==> src/rtl/ram_dump_ctrl_pkg.sv <==
// Shared definitions for the RAM fill/dump sequencer: default widths, the
// default fill seed and the controller state encoding.
// Optional feature macro: RAM_DUMP_CKSUM_EN (appends a checksum byte to a dump).
package ram_dump_ctrl_pkg;

  localparam int         ADDR_W_DEF = 8;
  localparam int         DATA_W_DEF = 8;
  localparam int         RD_LAT_DEF = 1;
  localparam logic [7:0] SEED_DEF   = 8'h00;

  // CKSUM keeps its encoding in every build; it is only reachable when the
  // checksum feature is compiled in.
  typedef enum logic [2:0] {
    IDLE     = 3'd0,
    FILL     = 3'd1,
    RD_ADDR  = 3'd2,
    RD_WAIT  = 3'd3,
    TX_START = 3'd4,
    TX_WAIT  = 3'd5,
    CKSUM    = 3'd6
  } state_t;

endpackage

==> src/rtl/ram_dump_ctrl_if.sv <==
// Bus bundle between the sequencer, the single-port RAM and the UART transmitter.
// master = sequencer side, slave = RAM/UART side.
interface ram_dump_ctrl_if
  import ram_dump_ctrl_pkg::*;
#(
  parameter int ADDR_W = ADDR_W_DEF,
  parameter int DATA_W = DATA_W_DEF
);

  logic              ram_we;
  logic [ADDR_W-1:0] ram_addr;
  logic [DATA_W-1:0] ram_wdata;
  logic [DATA_W-1:0] ram_rdata;
  logic              tx_start;
  logic [DATA_W-1:0] tx_data;
  logic              tx_done;

  modport master (
    output ram_we, ram_addr, ram_wdata, tx_start, tx_data,
    input  ram_rdata, tx_done
  );

  modport slave (
    input  ram_we, ram_addr, ram_wdata, tx_start, tx_data,
    output ram_rdata, tx_done
  );

endinterface

==> src/rtl/ram_dump_ctrl_key_edge.sv <==
// Rising-edge detector for a debounced key level: one-cycle pulse, one cycle
// after the level goes high.
module key_edge (
  input  logic clk,
  input  logic rst,
  input  logic level,
  output logic pulse
);

  logic level_q;

  // Track the previous level; reset loads the live level so a key already
  // held down during reset does not fire on release.
  always_ff @(posedge clk) begin
    if (rst) begin
      level_q <= level;
      pulse   <= 1'b0;
    end else begin
      level_q <= level;
      pulse   <= level & ~level_q;
    end
  end

endmodule

==> src/rtl/ram_dump_ctrl.sv <==
// RAM fill/dump sequencer. key1 writes addr ^ SEED into every RAM location,
// key2 reads every location in order and hands each byte to the UART with a
// start/done handshake. Key edges arriving while busy are discarded.
// Optional feature macro: RAM_DUMP_CKSUM_EN -- after the last data byte, send
// one extra byte holding the modulo-2**DATA_W sum of the dumped bytes.
module ram_dump_ctrl
  import ram_dump_ctrl_pkg::*;
#(
  parameter int                ADDR_W = ADDR_W_DEF,
  parameter int                DATA_W = DATA_W_DEF,
  parameter int                RD_LAT = RD_LAT_DEF,
  parameter logic [DATA_W-1:0] SEED   = DATA_W'(SEED_DEF)
) (
  input  logic            clk,
  input  logic            rst,
  input  logic            key1,
  input  logic            key2,
  ram_dump_ctrl_if.master bus,
  output logic            state_led,
  output logic            busy
);

  localparam logic [ADDR_W-1:0] ADDR_LAST = '1;
  localparam logic [1:0]        LAT_LAST  = 2'(RD_LAT - 1);

  state_t            state;
  logic [ADDR_W-1:0] addr;
  logic [1:0]        lat_cnt;
  logic              wr_go;
  logic              rd_go;
`ifdef RAM_DUMP_CKSUM_EN
  logic [DATA_W-1:0] sum;
`endif

  key_edge u_key1_edge (.clk(clk), .rst(rst), .level(key1), .pulse(wr_go));
  key_edge u_key2_edge (.clk(clk), .rst(rst), .level(key2), .pulse(rd_go));

  assign bus.ram_addr = addr;

  // Sequencer FSM with registered outputs; fill wins over dump on a tie.
  // NOTE: every register here uses <= so all branches see pre-edge values and
  // simulation matches the synthesized flops regardless of statement order.
  always_ff @(posedge clk) begin
    if (rst) begin
      state         <= IDLE;
      addr          <= '0;
      lat_cnt       <= '0;
      bus.ram_we    <= 1'b0;
      bus.ram_wdata <= '0;
      bus.tx_start  <= 1'b0;
      bus.tx_data   <= '0;
      state_led     <= 1'b0;
      busy          <= 1'b0;
`ifdef RAM_DUMP_CKSUM_EN
      sum           <= '0;
`endif
    end else begin
      case (state)
        IDLE: begin
          if (wr_go) begin
            state         <= FILL;
            addr          <= '0;
            bus.ram_we    <= 1'b1;
            bus.ram_wdata <= SEED;
            state_led     <= 1'b1;
            busy          <= 1'b1;
          end else if (rd_go) begin
            state     <= RD_ADDR;
            addr      <= '0;
            state_led <= 1'b1;
            busy      <= 1'b1;
`ifdef RAM_DUMP_CKSUM_EN
            sum       <= '0;
`endif
          end
        end

        FILL: begin
          if (addr == ADDR_LAST) begin
            state      <= IDLE;
            bus.ram_we <= 1'b0;
            state_led  <= 1'b0;
            busy       <= 1'b0;
          end else begin
            addr          <= addr + ADDR_W'(1);
            bus.ram_wdata <= DATA_W'(addr + ADDR_W'(1)) ^ SEED;
          end
        end

        RD_ADDR: begin
          state   <= RD_WAIT;
          lat_cnt <= '0;
        end

        RD_WAIT: begin
          if (lat_cnt == LAT_LAST) begin
            state        <= TX_START;
            bus.tx_data  <= bus.ram_rdata;
            bus.tx_start <= 1'b1;
`ifdef RAM_DUMP_CKSUM_EN
            sum          <= sum + bus.ram_rdata;
`endif
          end else begin
            lat_cnt <= lat_cnt + 2'd1;
          end
        end

        TX_START: begin
          state        <= TX_WAIT;
          bus.tx_start <= 1'b0;
        end

        TX_WAIT: begin
          if (bus.tx_done) begin
            if (addr == ADDR_LAST) begin
`ifdef RAM_DUMP_CKSUM_EN
              state        <= CKSUM;
              bus.tx_data  <= sum;
              bus.tx_start <= 1'b1;
`else
              state     <= IDLE;
              state_led <= 1'b0;
              busy      <= 1'b0;
`endif
            end else begin
              state <= RD_ADDR;
              addr  <= addr + ADDR_W'(1);
            end
          end
        end

`ifdef RAM_DUMP_CKSUM_EN
        // Start pulse was issued on entry; wait for the checksum frame to end.
        CKSUM: begin
          bus.tx_start <= 1'b0;
          if (bus.tx_done && !bus.tx_start) begin
            state     <= IDLE;
            state_led <= 1'b0;
            busy      <= 1'b0;
          end
        end
`endif

        default: begin
          state        <= IDLE;
          bus.ram_we   <= 1'b0;
          bus.tx_start <= 1'b0;
          state_led    <= 1'b0;
          busy         <= 1'b0;
        end
      endcase
    end
  end

endmodule

==> src/flat_wrapper.sv <==
// flat-port wrapper written by rule: the top's interface ports become plain ports
module ram_dump_ctrl_flat import ram_dump_ctrl_pkg::*;
#(
  parameter int                ADDR_W = ADDR_W_DEF,
  parameter int                DATA_W = DATA_W_DEF,
  parameter int                RD_LAT = RD_LAT_DEF,
  parameter logic [DATA_W-1:0] SEED   = DATA_W'(SEED_DEF)
)
  (clk, rst, key1, key2, state_led, busy, bus_ram_we, bus_ram_addr, bus_ram_wdata, bus_tx_start, bus_tx_data, bus_ram_rdata, bus_tx_done);
  ram_dump_ctrl_if #(.ADDR_W(ADDR_W), .DATA_W(DATA_W)) bus_i ();
  input  logic clk;
  input  logic rst;
  input  logic key1;
  input  logic key2;
  output logic state_led;
  output logic busy;
  output wire logic [$bits(bus_i.ram_we)-1:0] bus_ram_we;
  output wire logic [$bits(bus_i.ram_addr)-1:0] bus_ram_addr;
  output wire logic [$bits(bus_i.ram_wdata)-1:0] bus_ram_wdata;
  output wire logic [$bits(bus_i.tx_start)-1:0] bus_tx_start;
  output wire logic [$bits(bus_i.tx_data)-1:0] bus_tx_data;
  input wire logic [$bits(bus_i.ram_rdata)-1:0] bus_ram_rdata;
  input wire logic [$bits(bus_i.tx_done)-1:0] bus_tx_done;
  assign bus_ram_we = bus_i.ram_we;
  assign bus_ram_addr = bus_i.ram_addr;
  assign bus_ram_wdata = bus_i.ram_wdata;
  assign bus_tx_start = bus_i.tx_start;
  assign bus_tx_data = bus_i.tx_data;
  assign bus_i.ram_rdata = bus_ram_rdata;
  assign bus_i.tx_done = bus_tx_done;
  ram_dump_ctrl #(.ADDR_W(ADDR_W), .DATA_W(DATA_W), .RD_LAT(RD_LAT), .SEED(SEED)) u_core (.clk(clk), .rst(rst), .key1(key1), .key2(key2), .bus(bus_i), .state_led(state_led), .busy(busy));
endmodule
==> config.mk <==
export PLATFORM = asap7
export DESIGN_NAME = ram_dump_ctrl_flat
export DESIGN_NICKNAME = d
export VERILOG_FILES = /design/src/rtl/ram_dump_ctrl_pkg.sv /design/src/rtl/ram_dump_ctrl_if.sv /design/src/rtl/ram_dump_ctrl_key_edge.sv /design/src/rtl/ram_dump_ctrl.sv /design/src/flat_wrapper.sv
export SDC_FILE = /design/constraint.sdc
export NUM_CORES = 1
export LEC_CHECK = 0
export ABC_AREA = 1
export BUFFER_PORTS_ARGS = -buffer_cell BUFx2_ASAP7_75t_R
export CORE_MARGIN = 3
export CORE_UTILIZATION = 40
export CORNER = WC
export DETAILED_ROUTE_END_ITERATION = 8
export GPL_TIMING_DRIVEN = 0
export SETUP_SLACK_MARGIN = 30.0
export SYNTH_ARGS = -nofsm -noshare
export SYNTH_HDL_FRONTEND = slang
export SYNTH_HIERARCHICAL = 1
export SYNTH_MINIMUM_KEEP_SIZE = 0
export SYNTH_SLANG_ARGS = --single-unit
==> constraint.sdc <==
# times in ps, capacitances in fF
create_clock -name clk -period 850 [get_ports clk]
set_input_delay 127.5 -clock clk [delete_from_list [all_inputs] [get_ports clk]]
set_output_delay 127.5 -clock clk [all_outputs]
set_load 2 [all_outputs]
==> run_results.csv, run 1 <==
group,metric,value,unit
worst_hold_path,holdCritStartpoint,"key1",
synthesis,yosys_warnings,35,
worst_setup_path,cp_data_arrival_time,481,ps
clock_tree,cts.clk_slew.worst_paths,55,ps
worst_setup_path,slowest_delay,121,ps
clock_tree,numCtsBuffers,5,
run,cap_violations,0,
clock_tree,cts_sinks,36,
grt,grt_usage,0.0339,
worst_setup_path,r2r_slack,425,ps
worst_setup_path,cp_top_family,"simple AND/OR/NAND/NOR gates",
sta,setup_ws,425,ps
cells_and_area,fin_nets,301,
synthesis,ys_ff_latch,36,
floorplan,core-area,71.9,um2
placement,post_dp_cell_area,34.7,um2
cells_and_area,num_antenna_cells,0,
sta,hold_viol_final,0,
clock_tree,h-tree-depth,2,
grt,grt_overflow_total,0,
sta,finalCritPeriodShare,0.500,
clock_tree,cts_resized,0,
cells_and_area,fin_area,35.8,um2
synthesis,yosysSeqAreaShare,0.350,
worst_setup_path,start_kind,"flop",
clock_tree,cts_root_buffer,"BUFx2",
floorplan,ios,41,
drt,route.vias.total,1899,
floorplan,die_h,14.7,um
placement,post-dp-hpwl,480,um
worst_setup_path,cp_max_fo,8,
sta,tightest_slew,104,ps
synthesis,synthesis.nets,254,
clock_tree,cts_tree,"done",
cells_and_area,multiInputGateArea,16.1,um2
sta,rsz0062_at_grt,"false",
worst_hold_path,hold_path_end,"u_core/u_key1_edge/level_q",
clock_tree,clkLatencyLatePin,79,ps
power_and_ir_drop,power.leakage,452,nW
synthesis,synth.avg_cell_area,0.125,um2
drt,drc,0,
floorplan,fp.dieArea,215,um2
synthesis,synth_cells,241,
drt,vias_per_cell,5.41,
cells_and_area,syn2layout_area_growth,19.3,%
worst_hold_path,min_path_type,"input port to flop",
placement,buffer_ports.inserted,40,
synthesis,netlist.top_cell.by_area,"DFFHQNx1",
floorplan,fp-row-count,31,
cells_and_area,final_common_cell,"BUFx2",
synthesis,synthTopCellsByArea,"DFFHQNx1, NOR2x1, AOI21x1, OAI21x1, OA21x2",
worst_setup_path,critPathKind,"flop to flop",
worst_setup_path,r2r_start,"u_core/state[0]",
sta,report.final.slew_viol_count,0,
synthesis,syn_area,30.0,um2
sta,finalSetupTns,0,ps
sta,fmax,2350,MHz
worst_hold_path,hold_depth,1,
drt,dr.first_iter.drc_count,22,
grt,grt_pass1_wl,934,um
worst_setup_path,path_cells,"INVx2, NAND2x2, NOR2x1, INVx3, NOR2x2, OR3x1, AOI21x1",
placement,pre_cts_ws,434,ps
floorplan,fp.dieW,14.7,um
drt,ant_nets,0,
worst_setup_path,r2r_cells,7,
worst_setup_path,crit_required,906,ps
worst_setup_path,r2r-end,"u_core/bus.ram_wdata[0]",
placement,place_congestion,0.523,
clock_tree,ctsLongestPathBuffers,2,
synthesis,netlist.area_leader.share,0.350,
cells_and_area,drive_gt1_frac,0.391,
drt,totalWireLength,589,um
worst_setup_path,path_buf_inv,2,
grt,grt_pass1_vias,1768,
worst_setup_path,endpoint_kind,"flop",
power_and_ir_drop,powerDensity,4430,nW/um2
clock_tree,cts_setup_buffers,0,
cells_and_area,mostFrequentLayoutCells,"BUFx2, INVx1, DFFHQNx1",
outcome,status,"completed",
floorplan,initial_core_util,0.418,
clock_tree,ctsHoldBuffers,0,
sta,setup_viol,0,
power_and_ir_drop,irDropWorstVdd,0.908,mV
cells_and_area,fill_cells,409,
synthesis,synth_cell_types,28,
drt,firstDrtPassIters,2,
grt,grt_max_degree,13,
sta,min_period,425,ps
cells_and_area,seq_area,10.5,um2
sta,maxSlewHeadroom,0.675,
drt,wl_per_cell,1.68,um
worst_setup_path,crit_slowest_cell,"DFFHQNx1",
sta,skew,7.21,ps
## cells in the mapped netlist (all sizes together)
library cell	instances
NOR3	3
AOI211	2
DFFHQN	36
OA21	18
NOR2	33
AOI21	18
NAND2	17
INV	47
AND3	2
OR2	2
AO21	6
XOR2	4
BUF	9
NAND3	3
OR3	11
OAI22	1
OAI21	16
AND2	13
## worst max path at each step
stage	from	to	slack [ps]	cells after the start
floorplan	u_core/bus.ram_addr[1]	u_core/bus.ram_addr[6]	464	8
global placement	u_core/bus.ram_addr[1]	u_core/bus.ram_addr[6]	433	8
detailed placement	u_core/bus.ram_addr[1]	u_core/bus.ram_addr[6]	434	8
CTS	u_core/bus.ram_addr[1]	u_core/bus.ram_addr[6]	426	8
global route	u_core/bus.ram_addr[1]	u_core/bus.ram_addr[6]	409	8
finish	u_core/state[0]	u_core/bus.ram_wdata[0]	425	7
## flip-flops by register name, summed over array words and instances (netlist names)
register / flops
u_core/u_key1_edge/pulse: 1
u_core/bus.ram_we: 1
u_core/bus.tx_start: 1
u_core/u_key2_edge/pulse: 1
u_core/state: 3
u_core/bus.ram_addr: 8
u_core/bus.ram_wdata: 8
u_core/bus.tx_data: 8
u_core/lat_cnt: 2
u_core/u_key1_edge/level_q: 1
u_core/u_key2_edge/level_q: 1
u_core/state_led: 1
## through the flow
stage	total power [mW]	util	cells	hold WS [ps]
global route	0.165	0.498	351	38.8
detailed placement	0.129	0.483	343	89.7
global placement	0.129	0.483	343	87.7
floorplan	0.116	-	241	84.4
CTS	0.161	0.498	351	44.5
finish	0.159	0.498	351	47.4
## per-layer routing
layer  wire (um)  up-vias  track usage
M2           278      964       0.0836
M6             0        0            0
M1             -      843            -
M4            59       16       0.0162
M7             0        -            0
M3           233       76       0.0550
M5            18        0       0.0116
## area by class of cell
class,count,share of cell area
Multi-Input combinational cell,149,0.450
Inverter,47,0.0615
Timing Repair Buffer,40,0.0814
Sequential cell,36,0.293
Tap cell,62,0.0505
Clock buffer,7,0.0281
Buffer,9,0.0334
Clock inverter,1,0.00203
## report_power, final
part	total (mW)	switching (mW)	internal, mW
Sequential	0.0565	0.00625	0.0502
Combinational	0.0698	0.0380	0.0315
Clock	0.0323	0.0141	0.0182
Total	0.159	0.0583	0.0999
## logic make-up (layout without fill, tap and decap cells)
logic type,Yosys count,after routing,synth area share
flops,36,36,0.350
buf+inv,56,104,0.113
simple gates,84,84,0.288
xor+xnor,4,4,0.0214
compound gates,61,61,0.227
(Power assumes the default switching activity.)
==> run 2, diff against run 1 <==
Clock period 850 ps to 438 ps, I/O delays scaled along.
==> run 2 against run 1 <==
Fmax up 7.1%. Design area up 4.3%. Clock skew up 0.28 ps. Register-to-register slack worse by 380 ps. Setup slack worse by 380 ps. First-iteration DRC count up 32%. Via count up 5.3%. Combinational power up 110%. Non-clock buffer count up 18.
==> run_results.csv, run 2 (same netlist as run 1, synthesis figures left out) <==
group,metric,value,unit
worst_setup_path,cp_data_arrival_time,452,ps
power_and_ir_drop,power.leakage,484,nW
placement,buffer_ports.inserted,40,
power_and_ir_drop,p_sw,0.116,mW
worst_setup_path,crit_slowest_cell,"DFFHQNx1",
sta,skew,7.49,ps
clock_tree,ctsLongestPathBuffers,2,
grt,grt_usage,0.0346,
worst_setup_path,start_kind,"flop",
drt,firstDrtPassIters,3,
floorplan,core-area,71.9,um2
worst_setup_path,r2r_slack,42,ps
cells_and_area,drive_gt1_frac,0.436,
power_and_ir_drop,p_comb_frac,0.467,
outcome,status,"completed",
power_and_ir_drop,power_frac_clock,0.197,
floorplan,die_h,14.7,um
power_and_ir_drop,irDropWorstVdd,1.85,mV
placement,place_congestion,0.523,
clock_tree,cts_sinks,36,
cells_and_area,mostFrequentLayoutCells,"BUFx2, INVx1, DFFHQNx1",
floorplan,fp.dieW,14.7,um
sta,maxSlewHeadroom,0.671,
drt,wl_per_cell,1.63,um
clock_tree,cts.clk_slew.worst_paths,55,ps
clock_tree,h-tree-depth,2,
drt,drc,0,
drt,wl_m2,284,um
cells_and_area,num_antenna_cells,0,
power_and_ir_drop,seq_power_share,0.336,
drt,totalWireLength,602,um
sta,tightest_slew,105,ps
cells_and_area,syn2layout_area_growth,24.5,%
worst_setup_path,endpoint_kind,"flop",
worst_hold_path,min_path_type,"input port to flop",
clock_tree,cts_root_buffer,"BUFx2",
drt,wl_m4,56,um
floorplan,ios,41,
sta,finalCritPeriodShare,0.905,
sta,report.final.slew_viol_count,0,
drt,route.vias.total,2000,
power_and_ir_drop,sw_frac_of_total,0.365,
sta,min_period,396,ps
grt,grt_pass1_vias,1831,
floorplan,fp.dieArea,215,um2
worst_setup_path,path_cells,"INVx3, NAND2x2, NOR2x2, INVx3, NOR2x2, OR3x1, AOI21x1",
drt,vias_per_cell,5.42,
worst_setup_path,slowest_delay,121,ps
worst_setup_path,crit_required,494,ps
run,cap_violations,0,
power_and_ir_drop,internal_power,0.201,mW
floorplan,initial_core_util,0.418,
grt,grt_max_degree,13,
clock_tree,cts_tree,"done",
sta,hold_viol_final,0,
drt,dr_wl_m3,241,um
grt,grt_pass1_wl,956,um
worst_setup_path,r2r_cells,7,
cells_and_area,final_common_cell,"BUFx2",
placement,post_dp_cell_area,34.7,um2
cells_and_area,fin_area,37.4,um2
worst_setup_path,cp_max_fo,8,
sta,fmax,2520,MHz
cells_and_area,fin_nets,319,
worst_setup_path,critPathKind,"flop to flop",
sta,setup_viol,0,
worst_hold_path,hold_depth,2,
drt,ant_nets,0,
sta,finalSetupTns,0,ps
drt,dr.first_iter.drc_count,29,
clock_tree,numCtsBuffers,5,
sta,rsz0062_at_grt,"true",
clock_tree,clkLatencyLatePin,79,ps
placement,post-dp-hpwl,480,um
grt,grt_overflow_total,0,
power_and_ir_drop,powerDensity,8500,nW/um2
floorplan,fp-row-count,31,
==> run 2: worst max-delay path: cells and delay by family (launching register included) <==
family / cells / cell delay, ps
AND/OR/NAND/NOR: 4 / 159
buffers and inverters: 2 / 72
AO/OA/AOI/OAI: 1 / 18
flip-flops: 1 / 121
==> run 2: worst paths after layout <==
path,start,to
min,key1,u_core/u_key1_edge/level_q
max reg2reg,u_core/state[0],u_core/bus.ram_wdata[0]
max,u_core/state[0],u_core/bus.ram_wdata[0]
min reg2reg,u_core/lat_cnt[0],u_core/lat_cnt[0]
==> run 2: cell type report <==
cell class                      instances  area [um2]
Multi-Input combinational cell        149        16.2
Tap cell                               62        1.81
Clock buffer                            7        1.01
Buffer                                  9        1.20
Clock inverter                          1      0.0729
Inverter                               47        2.23
Sequential cell                        36        10.5
Timing Repair Buffer                   58        4.32
Fill cell                             420        34.5
==> run 2: power groups by stage <==
stage | registers (mW) | logic, mW | clock network (mW)
after floorplan | 0.112 | 0.113 | 0
after global routing | 0.108 | 0.157 | 0.0665
after CTS | 0.107 | 0.147 | 0.0641
after detailed placement | 0.113 | 0.137 | 0
after global placement | 0.113 | 0.137 | 0
final | 0.107 | 0.148 | 0.0625
==> run 2: repair_timing <==
item / in CTS / in global routing
pin swaps: 0 / 3
hold buffers: 2 / 1
resized for setup: 1 / 3
setup buffers: 9 / 6
endpoints found under the setup margin: 19 / 24
endpoints found under the hold margin: 2 / 2
==> run 2: through the flow <==
step	utilization	setup WS [ps]	hold slack [ps]	instances	power (mW)
after floorplan	-	52.3	49.7	241	0.225
after global placement	0.483	20.9	79.5	343	0.250
after detailed placement	0.483	21.7	80.2	343	0.251
after CTS	0.510	31.2	0.383	362	0.318
after global routing	0.520	29.7	3.49	369	0.332
final	0.520	41.6	11.8	369	0.318
==> run 2: metal layers <==
layer,vias to the layer above,GRT usage,share of wire
M2,1031,0.0860,0.47
M3,74,0.0564,0.40
M5,0,0.0116,0.032
M7,-,0,0
M4,16,0.0157,0.093
M1,879,-,-
M6,0,0,0
==> run 3, diff against run 2 <==
Settings changed: CORE_UTILIZATION 40 to 30.
==> run 3 against run 2 <==
First-iteration DRC count down 31%. Fmax increased by 1.2%. Setup slack improved by 4.9 ps. Register-to-register slack improved by 5 ps. Cell count increased by 2.2%. Core utilization decreased by 13 points. Total power rose by 0.16%. Die area rose by 19%. Critical path type unchanged. Critical endpoint is now u_core/bus.ram_addr[6].
==> run_results.csv, run 3 (same netlist as run 1, synthesis figures left out) <==
group,metric,value,unit
sta,setup_viol,0,
cells_and_area,final_common_cell,"BUFx2",
worst_setup_path,r2r_slack,46,ps
sta,hold_viol_final,0,
grt,grt_max_degree,13,
placement,post-dp-hpwl,496,um
power_and_ir_drop,irDropWorstVdd,2.44,mV
worst_hold_path,hold_depth,2,
placement,buffer_ports.inserted,40,
sta,report.final.slew_viol_count,0,
floorplan,ios,41,
drt,vias_per_cell,5.41,
cells_and_area,fill_cells,475,
cells_and_area,drive_gt1_frac,0.433,
cells_and_area,num_antenna_cells,0,
grt,grt_pass1_wl,986,um
clock_tree,clkLatencyLatePin,80,ps
clock_tree,ctsLongestPathBuffers,2,
floorplan,fp.dieW,16.0,um
sta,rsz0062_at_grt,"true",
sta,hold_ws,9.60,ps
drt,dr.first_iter.drc_count,20,
clock_tree,h-tree-depth,2,
cells_and_area,mostFrequentLayoutCells,"BUFx2, INVx1, DFFHQNx1",
floorplan,initial_core_util,0.311,
sta,fmax,2550,MHz
floorplan,fp-row-count,36,
cells_and_area,fin_nets,317,
cells_and_area,instances_no_fill,377,
sta,skew,7.68,ps
worst_hold_path,hold_path_end,"u_core/u_key2_edge/level_q",
clock_tree,cts.clk_slew.worst_paths,56,ps
drt,drc,0,
worst_setup_path,cp_data_arrival_time,451,ps
worst_setup_path,cp_max_fo,10,
worst_hold_path,min_path_type,"input port to flop",
grt,grt_overflow_total,0,
drt,firstDrtPassIters,4,
drt,route.vias.total,2039,
worst_setup_path,start_kind,"flop",
power_and_ir_drop,power.leakage,477,nW
sta,finalCritPeriodShare,0.894,
sta,maxSlewHeadroom,0.690,
worst_hold_path,holdCritStartpoint,"key2",
sta,min_period,392,ps
drt,ant_nets,0,
cells_and_area,multiInputGateArea,16.2,um2
floorplan,fp.dieArea,256,um2
worst_setup_path,crit_required,498,ps
power_and_ir_drop,powerDensity,8480,nW/um2
placement,place_congestion,0.531,
worst_setup_path,r2r_cells,9,
worst_setup_path,critPathKind,"flop to flop",
outcome,status,"completed",
clock_tree,cts_root_buffer,"BUFx2",
drt,totalWireLength,621,um
clock_tree,cts_sinks,36,
cells_and_area,syn2layout_area_growth,25.0,%
run,cap_violations,0,
grt,grt_pass1_vias,1904,
floorplan,core-area,96.6,um2
worst_setup_path,endpoint_kind,"flop",
sta,finalSetupTns,0,ps
placement,placedCellCount,353,
grt,grt_usage,0.0298,
clock_tree,cts_tree,"done",
floorplan,die_h,16.0,um
cells_and_area,seq_area,10.5,um2
drt,wl_per_cell,1.65,um
worst_setup_path,r2r_start,"u_core/bus.ram_addr[0]",
worst_setup_path,r2r-end,"u_core/bus.ram_addr[6]",
sta,tightest_slew,99.3,ps
clock_tree,numCtsBuffers,5,
cells_and_area,final_util,0.388,
==> run 3: changes by cell type in the layout (fill, tap and decap cells not counted) <==
cell   delta
INVx2     +1
BUFx2     -3
INVx3     -1
BUFx3     +1
==> run 3: critical path: stages, from the launching register on <==
cell,delay (ps)
DFFHQNx1,90
BUFx6f,35
NOR2x2,21
NAND2x2,36
NOR2x2,43
OAI21x1,33
NAND2x2,26
BUFx12f,37
AND2x4,31
NOR2x2,14
==> run 3: worst max-delay path by stage <==
stage | from | endpoint | slack, ps | depth (start not counted)
3_3_place_gp | u_core/bus.ram_addr[1] | u_core/bus.ram_addr[6] | 21 | 8
5_1_grt | u_core/bus.ram_addr[0] | u_core/bus.ram_addr[7] | 30 | 9
6_report | u_core/bus.ram_addr[0] | u_core/bus.ram_addr[6] | 46 | 9
4_1_cts | u_core/state[0] | u_core/bus.ram_addr[7] | 33 | 9
2_1_floorplan | u_core/bus.ram_addr[1] | u_core/bus.ram_addr[6] | 52 | 8
3_5_place_dp | u_core/bus.ram_addr[1] | u_core/bus.ram_addr[6] | 22 | 8
==> run 3: stage by stage <==
stage / instance area [um2] / worst slack (ps) / power, mW
after CTS: 37.2 / 33.3 / 0.319
after global placement: 35.0 / 20.6 / 0.250
after detailed placement: 35.0 / 21.8 / 0.251
after global routing: 37.5 / 30.0 / 0.332
final: 37.5 / 46.5 / 0.318
after floorplan: 30.0 / 52.3 / 0.225
==> run 3: final cells by class <==
cell class              instances  share of cell area
plain buffers                   9              0.0319
clock buffers                   7              0.0268
clock inverters                 1             0.00194
inverters                      47              0.0591
multi-input cells             149               0.433
flip-flops and latches         36               0.280
well taps                      72              0.0560
repair buffers                 56               0.112
==> run 3: what timing repair did <==
item,4_1_cts,5_1_grt
hold buffers,3,1
setup buffers,11,1
endpoints found under the setup margin,24,13
resized for setup,1,2
endpoints found under the hold margin,4,1
pin swaps,0,1
==> run 3: routing by layer <==
metal	routed length (um)	GRT usage	vias to the layer above
M7	0	0	-
M6	0	0	0
M5	26	0.0129	0
M4	46	0.0132	22
M3	256	0.0502	76
M2	292	0.0698	1066
M1	-	-	875
==> run 3: report_power, final <==
group / internal, mW / switching [mW]
sequential: 0.0974 / 0.00875
combinational: 0.0687 / 0.0802
clock: 0.0353 / 0.0274
total: 0.201 / 0.116
